===== src/rtl/debug_cmd_parser.sv =====
`default_nettype none
// +--------------------------------------------------------------------------+
// | Module      : debug_cmd_parser                                           |
// | Description : Decodes framed register-write commands from the debug UART |
// |               receive byte stream. Frame = SYNC, ADDR, DATA, CSUM where  |
// |               CSUM = (ADDR + DATA) mod 256. A good frame produces a      |
// |               one-cycle write strobe with addr/data; a bad checksum or a |
// |               stalled frame produces a one-cycle error pulse.            |
// | Ports       : i_clk     system clock                                     |
// |               i_rst_n   asynchronous active-low reset                    |
// |               i_byte    received byte, valid while i_ready=1             |
// |               i_ready   one-cycle strobe: new byte on i_byte             |
// |               o_wr_en   one-cycle pulse: valid frame decoded             |
// |               o_addr    address of last valid frame (held)               |
// |               o_data    data of last valid frame (held)                  |
// |               o_err     one-cycle pulse: checksum error or timeout       |
// |               o_frames  count of valid frames, wraps 255->0              |
// | Revision    : 1.0 - initial release                                      |
// +--------------------------------------------------------------------------+
module debug_cmd_parser #(
   parameter logic [7:0] SYNC_BYTE      = 8'hA5,
   parameter int         TIMEOUT_CYCLES = 250000,
   parameter int         TIMEOUT_WIDTH  = 18
) (
   input  logic       i_clk,
   input  logic       i_rst_n,
   input  logic [7:0] i_byte,
   input  logic       i_ready,
   output logic       o_wr_en,
   output logic [7:0] o_addr,
   output logic [7:0] o_data,
   output logic       o_err,
   output logic [7:0] o_frames
);

   typedef enum logic [1:0] {
      S_SYNC = 2'd0,
      S_ADDR = 2'd1,
      S_DATA = 2'd2,
      S_CSUM = 2'd3
   } state_t;

   localparam logic [TIMEOUT_WIDTH-1:0] C_TMO_LAST = TIMEOUT_WIDTH'(TIMEOUT_CYCLES - 1);

   state_t                   state_q;
   logic [7:0]               addr_sh_q;
   logic [7:0]               data_sh_q;
   logic [TIMEOUT_WIDTH-1:0] tmo_cnt_q;
   logic [TIMEOUT_WIDTH-1:0] tmo_cnt_d;
   logic                     timeout_w;
   logic [7:0]               csum_w;

   // Checksum wraps naturally in 8 bits.
   assign csum_w = addr_sh_q + data_sh_q;

   // Inter-byte timeout. A byte arriving on the terminal count wins over the
   // timeout, so i_ready is checked before the terminal count.
   always_comb begin
      tmo_cnt_d = tmo_cnt_q;
      timeout_w = 1'b0;
      if (state_q == S_SYNC) begin
         tmo_cnt_d = '0;
      end else if (i_ready) begin
         tmo_cnt_d = '0;
      end else if (tmo_cnt_q == C_TMO_LAST) begin
         tmo_cnt_d = '0;
         timeout_w = 1'b1;
      end else begin
         tmo_cnt_d = tmo_cnt_q + 1'b1;
      end
   end

   always_ff @(posedge i_clk or negedge i_rst_n) begin
      if (!i_rst_n) begin
         state_q   <= S_SYNC;
         addr_sh_q <= 8'h00;
         data_sh_q <= 8'h00;
         tmo_cnt_q <= '0;
         o_wr_en   <= 1'b0;
         o_addr    <= 8'h00;
         o_data    <= 8'h00;
         o_err     <= 1'b0;
         o_frames  <= 8'h00;
      end else begin
         o_wr_en   <= 1'b0;
         o_err     <= 1'b0;
         tmo_cnt_q <= tmo_cnt_d;
         if (i_ready) begin
            case (state_q)
               S_SYNC: begin
                  // Non-sync bytes between frames are line noise; drop quietly.
                  if (i_byte == SYNC_BYTE) begin
                     state_q <= S_ADDR;
                  end
               end
               S_ADDR: begin
                  addr_sh_q <= i_byte;
                  state_q   <= S_DATA;
               end
               S_DATA: begin
                  data_sh_q <= i_byte;
                  state_q   <= S_CSUM;
               end
               S_CSUM: begin
                  state_q <= S_SYNC;
                  if (i_byte == csum_w) begin
                     o_wr_en  <= 1'b1;
                     o_addr   <= addr_sh_q;
                     o_data   <= data_sh_q;
                     o_frames <= o_frames + 8'd1;
                  end else begin
                     o_err <= 1'b1;
                  end
               end
               default: begin
                  state_q <= S_SYNC;
               end
            endcase
         end else if (timeout_w) begin
            state_q <= S_SYNC;
            o_err   <= 1'b1;
         end
      end
   end

endmodule
`default_nettype wire


===== config.mk =====
export PLATFORM = ihp-sg13g2
export DESIGN_NAME = debug_cmd_parser
export DESIGN_NICKNAME = d
export VERILOG_FILES = /design/src/rtl/debug_cmd_parser.sv
export SDC_FILE = /design/constraint.sdc
export NUM_CORES = 1
export LEC_CHECK = 0
export CAP_MARGIN = 0
export CORE_ASPECT_RATIO = 0.5
export CORE_UTILIZATION = 40
export CTS_CLUSTER_DIAMETER = 30
export CTS_CLUSTER_SIZE = 5
export DETAILED_ROUTE_END_ITERATION = 8
export DONT_BUFFER_PORTS = 1
export PLACE_DENSITY = 0.59
export RECOVER_POWER = 25
export SLEW_MARGIN = 20
export SYNTH_ARGS = -nofsm -noshare
export SYNTH_HDL_FRONTEND = slang
export SYNTH_SLANG_ARGS = --single-unit

===== constraint.sdc =====
create_clock -name i_clk -period 1.7 [get_ports i_clk]
set_input_delay 0.085 -clock i_clk [delete_from_list [all_inputs] [get_ports i_clk]]
set_output_delay 0.085 -clock i_clk [all_outputs]
set_load 0.02 [all_outputs]

==> impl_metrics.toml, run 1 <==
[min_path]
whs_path_depth = 4
hp-class = "input port to flop"
hp-start = "i_byte[2]"

[layout]
fillCellCount = 722
multi_input_area_um2 = 2390
finalNetCount = 340
finish.utilization_pct = 50.0
drive_gt1_share_pct = 13.4
diodes = 0
syn_to_final_growth_pct = 17.4
seq_area_um2 = 3050
design_area_um2 = 6690

[clocking]
clockBufferDepth = 2
cts_tree = "built"
clkLatencyLatePin_ps = 300
cts.sinks = 62
cts_buffers = 17
clkTransAtPathRegs_ps = 30
ctsHtreeMaxLevel = 4
clockRootBuffer = "buf_8"

[power_and_ir_drop]
vdd_ir_drop_max_mv = 14.2
p_leak_nw = 469
clkPwrFrac_pct = 33.4
p_switching_mw = 1.33
sw_frac_of_total_pct = 23.1
power_density_nw_per_um2 = 863
pwr-share-comb_pct = 21.3
p_int_mw = 4.44
power_frac_seq_pct = 45.3
finalPower_mw = 5.77

[sta]
fin_skew_ps = 14.8
min_period_over_period_pct = 96.1
rsz0062_at_grt = "true"
hold_violations = 0
drv_fanout = 3
period_needed_ps = 1630
setup_viol = 0
fmax_mhz = 612
max-slew-margin-rel_pct = 47.3
tightestPinTransition_ps = 1320
timing.final.ws_setup_ps = 66.6
drv_slew = 0

[drt]
wl_metal3_mm = 3.97
wl_per_cell_um = 27.7
finalWirelength_mm = 9.11
drc = 0
first_pass_iters = 4
ant_nets = 0
dr_total_vias = 2093
wl_metal4_um = 76
drtIter0Drc = 114
viasPerCell = 6.36
wl_metal2_mm = 5.06

[run_status]
status = "finished with violations"
violations = "capacitance limit, fanout limit"

[synthesis]
ys_types = 28
netlist_area_um2 = 5700
syn_avg_cell_area_um2 = 20.3
synth_fp_nets = 292
yosysWarnings = 1
yosysSeqAreaShare_pct = 53.3
synthCells = 281
synth_seq_cells = 62

[floorplan]
core_area_um2 = 13400
die-area_um2 = 24300
die_x_um = 204
rows = 21
tap_cells = 0
die_h_um = 119
ioPinCount = 37
start_util_pct = 42.6

[placement]
pre_cts_slack_ps = -38.8
place_area_um2 = 5600
io_buffers = 0
place_hpwl_mm = 6.07
globalplace.congestion = 0.436

[job]
maxCapViolCount = 1

[setup_path]
critical_path_class = "flop to flop"
cp_max_fo = 8
crit_required_ps = 1870
r2r-start = "addr_sh_q[0]$_DFFE_PN0P_"
r2r_cells = 11
critPathCaptureType = "flop"
cp-start-kind = "flop"
worst_ep_arrival_time_ps = 1800
setup.worst_path.start = "addr_sh_q[0]$_DFFE_PN0P_"

[global_routing]
grt_max_degree = 63
grt_usage_pct = 5.27
grt_pass1_wl_mm = 14.3
globalRouteOverflowTotal = 0
antenna_found_initial = 0
grt_pass1_vias = 2197
==> power groups by stage <==
stage,logic (mW),clock network [mW],registers [mW]
floorplan,0.952,0,2.54
finish,1.23,1.93,2.62
global route,1.35,2.03,2.66
detailed placement,0.981,0,2.61
CTS,1.01,1.95,2.60
global placement,0.955,0,2.61
==> through the flow <==
step	setup TNS, ps	cells	hold WS [ps]
2_1_floorplan	0	281	181
6_report	0	329	31.0
4_1_cts	-219	318	-93.4
5_1_grt	-514	329	38.5
3_5_place_dp	-411	289	194
3_3_place_gp	0	289	188
==> worst max-delay path: stages (launching register included) <==
cell      delay [ps]
dfrbpq_2         220
nand4_1          130
nand4_1           80
buf_2            100
nor2_2            40
a221oi_1         150
buf_2            120
or3_1             90
nand4_1          140
nand3_1          130
buf_2            140
mux2_1           170
==> cells in the mapped netlist, drive strengths merged <==
library cell  instances  share of area [%]
a21o                  4               0.89
nand2b                5               0.80
mux2                 32                 10
xor2                 11                2.8
inv                  10               0.96
nor3                  6               0.96
nor2                 27                3.4
dfrbpq               62                 53
a21oi                 3               0.57
or2                   1               0.16
o21ai                13                2.1
xnor2                30                7.6
nand4                14                2.7
and4                  3               0.76
and3                  6                1.3
nand3b                1               0.22
a221oi                1               0.25
and2                  9                1.4
nor4                  4               0.76
or3                   3               0.67
buf                   9                4.0
nand2                13                1.7
nand3                14                2.2
==> registers in the layout, summed over array words and instances, names as in the netlist <==
register,flops
data_sh_q,8
o_addr,8
o_wr_en,1
addr_sh_q,8
state_q,2
o_frames,8
o_err,1
o_data,8
tmo_cnt_q,18
==> cell type report <==
| class | count | share of cell area, % |
|---|---|---|
| sequential | 62 | 45.6 |
| multi-input combinational | 200 | 35.8 |
| clock buffer | 17 | 11.2 |
| timing repair buffer | 38 | 6.48 |
| inverter | 10 | 0.814 |
| clock inverter | 2 | 0.163 |
==> timing repair <==
item | CTS | global route
endpoints found under the hold margin | 80 | 14
pin swaps | 1 | 9
setup buffers | 1 | 9
hold buffers | 9 | 2
setup endpoints to repair | 19 | 26
gates resized for setup | 1 | 18
==> layout by cell type (no fill, tap or decap), drive strengths merged <==
cell type    count
nand2           13
mux2            32
nor3             6
nand3           14
nand4           14
a221oi           1
buf             45
and3             6
dlygate4sd3     10
a21o             4
o21ai           13
or2              1
xor2            11
nor2            27
a21oi            3
nand2b           5
and2             9
nand3b           1
and4             3
nor4             4
dfrbpq          62
inv             12
xnor2           30
or3              3
==> per-layer routing <==
layer / vias to the layer above / global-route usage, % / share of wire [%]
Metal1: 1120 / - / -
Metal2: 949 / 13.1 / 56
Metal3: 24 / 8.57 / 44
Metal4: 0 / 0 / 0.83
Metal5: - / 0 / 0
==> final timing paths <==
| kind | end | slack [ps] |
|---|---|---|
| worst max-delay path | o_addr[3]$_DFFE_PN0P_ | 70 |
| worst min-delay path | state_q[0]$_DFFE_PN0P_ | 30 |
| worst max register to register | o_addr[3]$_DFFE_PN0P_ | 70 |
| worst min register to register | tmo_cnt_q[0]$_DFF_PN0_ | 310 |
| max in group asynchronous | o_data[1]$_DFFE_PN0P_ | 530 |
| min in group asynchronous | o_frames[3]$_DFFE_PN0P_ | 620 |
==> cell families (layout without fill, tap and decap cells) <==
family | Yosys count | count (layout) | synth area share, %
and+or+nand+nor | 106 | 106 | 17.1
DFF | 62 | 62 | 53.3
xor gates and xnor gates | 41 | 41 | 10.4
muxes | 32 | 32 | 10.4
AOI/OAI and AO/OA | 21 | 21 | 3.79
buffers and inverters | 19 | 67 | 4.93
Power figures use the tool's default switching activity.
==> inputs of run 2 (changes only) <==
ABC_AREA = 1   (was unset)
==> run 2 against run 1 <==
  * The run ends with fanout limit unresolved
  * Critical path depth up 4
  * Die area down 1.3%
  * Power up 0.69%
  * First-iteration DRC count up 37%
  * Sequential power down 4%
==> impl_metrics.toml, run 2 <==
[run_status]
status = "finished with violations"
violations = "fanout limit"

[layout]
fillCellCount = 742
finalNetCount = 422
diodes = 0
regMostFlops = "tmo_cnt_q"
drive_gt1_share_pct = 19.5
syn_to_final_growth_pct = 23.3
largest_reg_flops = 18
final_common_cell = "nand2_1"
mostFrequentLayoutCells = "nand2_1 (61), dfrbpq_1 (58), nand2_2 (36)"

[clocking]
clockRootBuffer = "buf_8"
ctsHtreeMaxLevel = 4
cts_tree = "built"
clkLatencyLatePin_ps = 290
cts.sinks = 62
clkTransAtPathRegs_ps = 30
clockBufferDepth = 2
cts_buffers = 17

[synthesis]
synth_fp_nets = 368
ys_types = 25
yosysTopAreaCellShare_pct = 54.2
synthTopCellsByCount = "nand2_1 (88), dfrbpq_1 (62), nor2_1 (37)"
yosysSeqAreaShare_pct = 54.2
yosysWarnings = 1
syn_avg_cell_area_um2 = 15.7
synth_top_area_cell = "dfrbpq_1"
netlist_area_um2 = 5600
synthCells = 357
synth_flop_cell = "dfrbpq_1"
synth_area_leaders = "dfrbpq_1 (54%), nand2_1 (11%), nand4_1 (5.1%)"
synth_seq_cells = 62
yosys.cell_count.top_type = "nand2_1"

[placement]
pre_cts_slack_ps = 16.1
io_buffers = 0
globalplace.congestion = 0.452
place_hpwl_mm = 7.01

[power_and_ir_drop]
vdd_ir_drop_max_mv = 13.8
power_density_nw_per_um2 = 841
p_leak_nw = 446

[sta]
setup_viol = 0
tightestPinTransition_ps = 876
timing.final.ws_setup_ps = 68.0
min_period_over_period_pct = 96.0
fmax_mhz = 613
rsz0062_at_grt = "true"
setup_tns_ps = 0
hold_ws_ps = 69.9
period_needed_ps = 1630
hold_violations = 0
drv_fanout = 2
max-slew-margin-rel_pct = 65.1
drv_slew = 0
fin_skew_ps = 6.19

[setup_path]
critical_path_class = "flop to flop"
r2r-start = "addr_sh_q[1]$_DFFE_PN0P_"
setup.worst_path.start = "addr_sh_q[1]$_DFFE_PN0P_"
crit_family = "simple AND/OR/NAND/NOR gates"
r2r_cells = 15
cp_max_fo = 8
worst_ep_arrival_time_ps = 1800
cp_num_cells = 15
crit_slowest_cell = "dfrbpq_2"
cp-start-kind = "flop"
max_stage_delay_ps = 200
path_buf_inv = 3
crit_path_cell_trace = "nor2_2 -> o21ai_1 -> nand2_1 -> nand3b_1 -> buf_1 -> nand3_1 -> nand2_1 -> nor2_2 -> nor2b_2 -> nand3_1 -> nor2_2 -> buf_4 -> buf_4 -> nand4_1 -> nand2_2"
r2r-end = "o_frames[5]$_DFFE_PN0P_"
critPathCaptureType = "flop"
crit_top_cell = "nor2_2"
critPathCapture = "o_frames[5]$_DFFE_PN0P_"
crit_required_ps = 1870
regToRegSetupSlack_ps = 70

[floorplan]
core_area_um2 = 13300
start_util_pct = 42.3
tap_cells = 0
die_h_um = 119
ioPinCount = 37
rows = 21
die-area_um2 = 24000
die_x_um = 202

[drt]
ant_nets = 0
wl_per_cell_um = 24.7
drc = 0
viasPerCell = 6.12
drtIter0Drc = 156
dr_total_vias = 2517
finalWirelength_mm = 10.1
first_pass_iters = 4

[global_routing]
grt_pass1_wl_mm = 16.2
antenna_found_initial = 0
grt_pass1_vias = 2571
grt_max_degree = 63
globalRouteOverflowTotal = 0
grt_usage_pct = 5.91

[job]
maxCapViolCount = 0

[min_path]
hp-class = "input port to flop"
-- run 2: kinds of logic after synthesis --
logic type      count (synthesis)  synth area share, %
compound gates                 20                 3.24
xor+xnor                       21                 5.44
buf+inv                        42                 4.79
flops                          62                 54.2
simple gates                  212                 32.3
-- run 2: stage by stage --
stage / std cells / utilization [%] / total power, mW / area (um^2)
after floorplan: 357 / - / 3.33 / 5600
after global placement: 374 / 43.3 / 3.62 / 5740
after detailed placement: 374 / 43.3 / 3.66 / 5740
after CTS: 402 / 50.1 / 5.63 / 6650
after global routing: 411 / 52.1 / 6.10 / 6910
final: 411 / 52.1 / 5.81 / 6910
-- run 2: where the power goes --
part           switching [mW]  total (mW)  internal, mW
combinational           0.778        1.37         0.594
clock                   0.519        1.93          1.41
sequential              0.177        2.52          2.34
-- run 2: worst reg2reg max path, stage delays in order, from the launching register on --
cell and delay, ps:
dfrbpq_2 200, nor2_2 70, o21ai_1 90, nand2_1 60, nand3b_1 120, buf_1 100
nand3_1 50, nand2_1 70, nor2_2 60, nor2b_2 110, nand3_1 90, nor2_2 80
buf_4 120, buf_4 120, nand4_1 120, nand2_2 60
-- run 2: worst min-delay path by stage --
| stage | start | endpoint | slack (ps) | cells past startpoint |
|---|---|---|---|---|
| floorplan | i_rst_n | addr_sh_q[0]$_DFFE_PN0P_ | 180 | 0 |
| global placement | i_rst_n | addr_sh_q[2]$_DFFE_PN0P_ | 210 | 0 |
| detailed placement | i_rst_n | data_sh_q[0]$_DFFE_PN0P_ | 210 | 0 |
| CTS | i_rst_n | data_sh_q[2]$_DFFE_PN0P_ | -100 | 0 |
| global route | i_ready | o_err$_DFF_PN0_ | 70 | 3 |
| finish | i_ready | o_err$_DFF_PN0_ | 70 | 3 |
-- run 2: timing repair --
action | 4_1_cts | 5_1_grt
endpoints found under the setup margin | 2 | 29
endpoints found under the hold margin | 80 | 62
gates resized for setup | 1 | 49
pin swaps | 0 | 11
hold buffers | 9 | 1
setup buffers | 0 | 9
-- run 2: final cells by class --
| type | instances | area, um^2 | share of cell area, % |
|---|---|---|---|
| repair buffers | 48 | 532 | 7.69 |
| multi-input cells | 253 | 2420 | 35.0 |
| flip-flops and latches | 62 | 3040 | 44.1 |
| clock buffers | 17 | 749 | 10.8 |
| clock inverters | 2 | 10.9 | 0.158 |
| inverters | 29 | 158 | 2.28 |
-- run 2: per-layer routing --
metal / vias up / global-route usage (%) / wire (um)
Metal2: 1151 / 15.7 / 5670
Metal3: 35 / 8.87 / 4320
Metal5: - / 0 / 0
Metal1: 1331 / - / -
Metal4: 0 / 0 / 154
==> inputs of run 3 (changes only) <==
--- a/config.mk
+++ b/config.mk
@@ -6,5 +6,5 @@
 export NUM_CORES = 1
 export LEC_CHECK = 0
-export ABC_AREA = 1
+export ABC_CLOCK_PERIOD_IN_PS = 1700
 export CAP_MARGIN = 0
 export CORE_ASPECT_RATIO = 0.5
==> constraint.sdc (replaced) <==
create_clock -name i_clk -period 1.7 [get_ports i_clk]
set_input_delay 0.17 -clock i_clk [delete_from_list [all_inputs] [get_ports i_clk]]
set_output_delay 0.17 -clock i_clk [all_outputs]
set_load 0.02 [all_outputs]
==> run 3 against run 2 <==
  * The run ends with hold timing, fanout limit unresolved
  * Routed wire length decreased by 11%
  * Worst setup slack got worse by 3.9 ps
  * Sequential share of layout area increased by 1.7 points
  * Register-to-register slack about the same
  * Power decreased by 1.0%
  * Largest power group unchanged
==> impl_metrics.toml, run 3 (synthesis gave the netlist of run 1 again) <==
[power_and_ir_drop]
pwr-share-comb_pct = 21.0
clkPwrFrac_pct = 33.5
p_leak_nw = 471
sw_frac_of_total_pct = 22.9
power_density_nw_per_um2 = 863
p_switching_mw = 1.32
power_frac_seq_pct = 45.4
p_int_mw = 4.44
finalPower_mw = 5.75
vdd_ir_drop_max_mv = 14.2

[drt]
dr_total_vias = 2087
wl_metal2_mm = 4.97
drtIter0Drc = 113
drc = 0
wl_metal3_mm = 3.91
wl_per_cell_um = 27.5
ant_nets = 0
viasPerCell = 6.38
first_pass_iters = 4
finalWirelength_mm = 9.01
wl_metal4_um = 125

[layout]
syn_to_final_growth_pct = 16.9
finish.utilization_pct = 49.8
mostFrequentLayoutCells = "dfrbpq_1 (56), xnor2_1 (30), nor2_1 (26)"
finalNetCount = 338
final_common_cell = "dfrbpq_1"
drive_gt1_share_pct = 13.5
regMostFlops = "tmo_cnt_q"
largest_reg_flops = 18
diodes = 0

[sta]
drv_fanout = 1
setup_tns_ps = 0
rsz0062_at_grt = "true"
tightestPinTransition_ps = 367
setup_viol = 0
hold_violations = 45
fmax_mhz = 611
fin_skew_ps = 10.4
max-slew-margin-rel_pct = 85.4
min_period_over_period_pct = 96.2
hold_ws_ps = -14.7
period_needed_ps = 1640
drv_slew = 0

[clocking]
ctsHtreeMaxLevel = 4
cts_tree = "built"
clkLatencyLatePin_ps = 290
cts.sinks = 62
clkTransAtPathRegs_ps = 30
cts_buffers = 17
clockBufferDepth = 2
clockRootBuffer = "buf_8"

[setup_path]
critPathCaptureType = "flop"
critPathCapture = "o_addr[3]$_DFFE_PN0P_"
r2r-start = "addr_sh_q[0]$_DFFE_PN0P_"
r2r-end = "o_addr[3]$_DFFE_PN0P_"
r2r_cells = 11
critical_path_class = "flop to flop"
worst_ep_arrival_time_ps = 1800
setup.worst_path.start = "addr_sh_q[0]$_DFFE_PN0P_"
cp_max_fo = 8
cp-start-kind = "flop"
regToRegSetupSlack_ps = 60
crit_required_ps = 1870

[placement]
io_buffers = 0
globalplace.congestion = 0.436
place_hpwl_mm = 6.07

[global_routing]
antenna_found_initial = 0
grt_usage_pct = 5.23
globalRouteOverflowTotal = 0
grt_pass1_wl_mm = 14.2
grt_max_degree = 61
grt_pass1_vias = 2174

[floorplan]
core_area_um2 = 13400
rows = 21
die-area_um2 = 24300
tap_cells = 0
die_h_um = 119
start_util_pct = 42.6
die_x_um = 204
ioPinCount = 37

[run_status]
status = "finished with violations"
violations = "hold timing, fanout limit"

[job]
maxCapViolCount = 0

[min_path]
hp-class = "input port to async pin"
[run 3: worst min-delay path by stage]
stage / slack, ps / from / endpoint / cells past startpoint
2_1_floorplan: 270 / i_rst_n / addr_sh_q[0]$_DFFE_PN0P_ / 0
3_3_place_gp: 270 / i_byte[3] / addr_sh_q[3]$_DFFE_PN0P_ / 2
3_5_place_dp: 280 / i_byte[3] / addr_sh_q[3]$_DFFE_PN0P_ / 2
4_1_cts: 2 / i_rst_n / tmo_cnt_q[17]$_DFF_PN0_ / 0
5_1_grt: 1 / i_byte[2] / data_sh_q[2]$_DFFE_PN0P_ / 1
6_report: -10 / i_rst_n / tmo_cnt_q[0]$_DFF_PN0_ / 0
[run 3: layer usage]
layer / share of wire, % / track usage (%) / up-vias
Metal4: 1.4 / 0 / 0
Metal5: 0 / 0 / -
Metal1: - / - / 1117
Metal3: 43 / 8.52 / 26
Metal2: 55 / 13.0 / 944
[run 3: critical path, cell delays in order, from the launching register on]
cell and delay, ps:
dfrbpq_2 220, nand4_1 130, nand4_1 80, buf_2 100, nor2_2 40, a221oi_1 150, buf_2 120, or3_1 90
nand4_1 150, nand3_1 130, buf_2 140, mux2_1 170
[run 3: through the flow]
step / setup WS (ps) / instances / cell area (um^2)
floorplan: 66.8 / 281 / 5700
global placement: 55.2 / 289 / 5600
detailed placement: -38.8 / 289 / 5600
CTS: -26.1 / 316 / 6480
global route: -62.1 / 327 / 6660
finish: 64.1 / 327 / 6660
[run 3: layout make-up]
type,instances,area [um^2]
clock buffers,17,749
clock inverters,2,10.9
fillers,718,6710
inverters,10,54.4
multi-input cells,200,2390
flip-flops and latches,62,3050
repair buffers,36,410
[run 3: what timing repair did]
| action | in CTS | in global routing |
|---|---|---|
| endpoints found under the hold margin | 12 | 2 |
| setup endpoints to repair | 19 | 26 |
| hold buffers | 7 | 2 |
| pin swaps | 1 | 9 |
| cloned | 0 | 0 |
| setup buffers | 1 | 9 |
| gates resized for setup | 1 | 18 |
[run 3: power groups by stage]
| stage | logic [mW] | clock network, mW | registers, mW |
|---|---|---|---|
| floorplan | 0.952 | 0 | 2.54 |
| global placement | 0.955 | 0 | 2.61 |
| detailed placement | 0.981 | 0 | 2.61 |
| CTS | 1.01 | 1.95 | 2.60 |
| global route | 1.33 | 2.02 | 2.65 |
| finish | 1.21 | 1.93 | 2.61 |
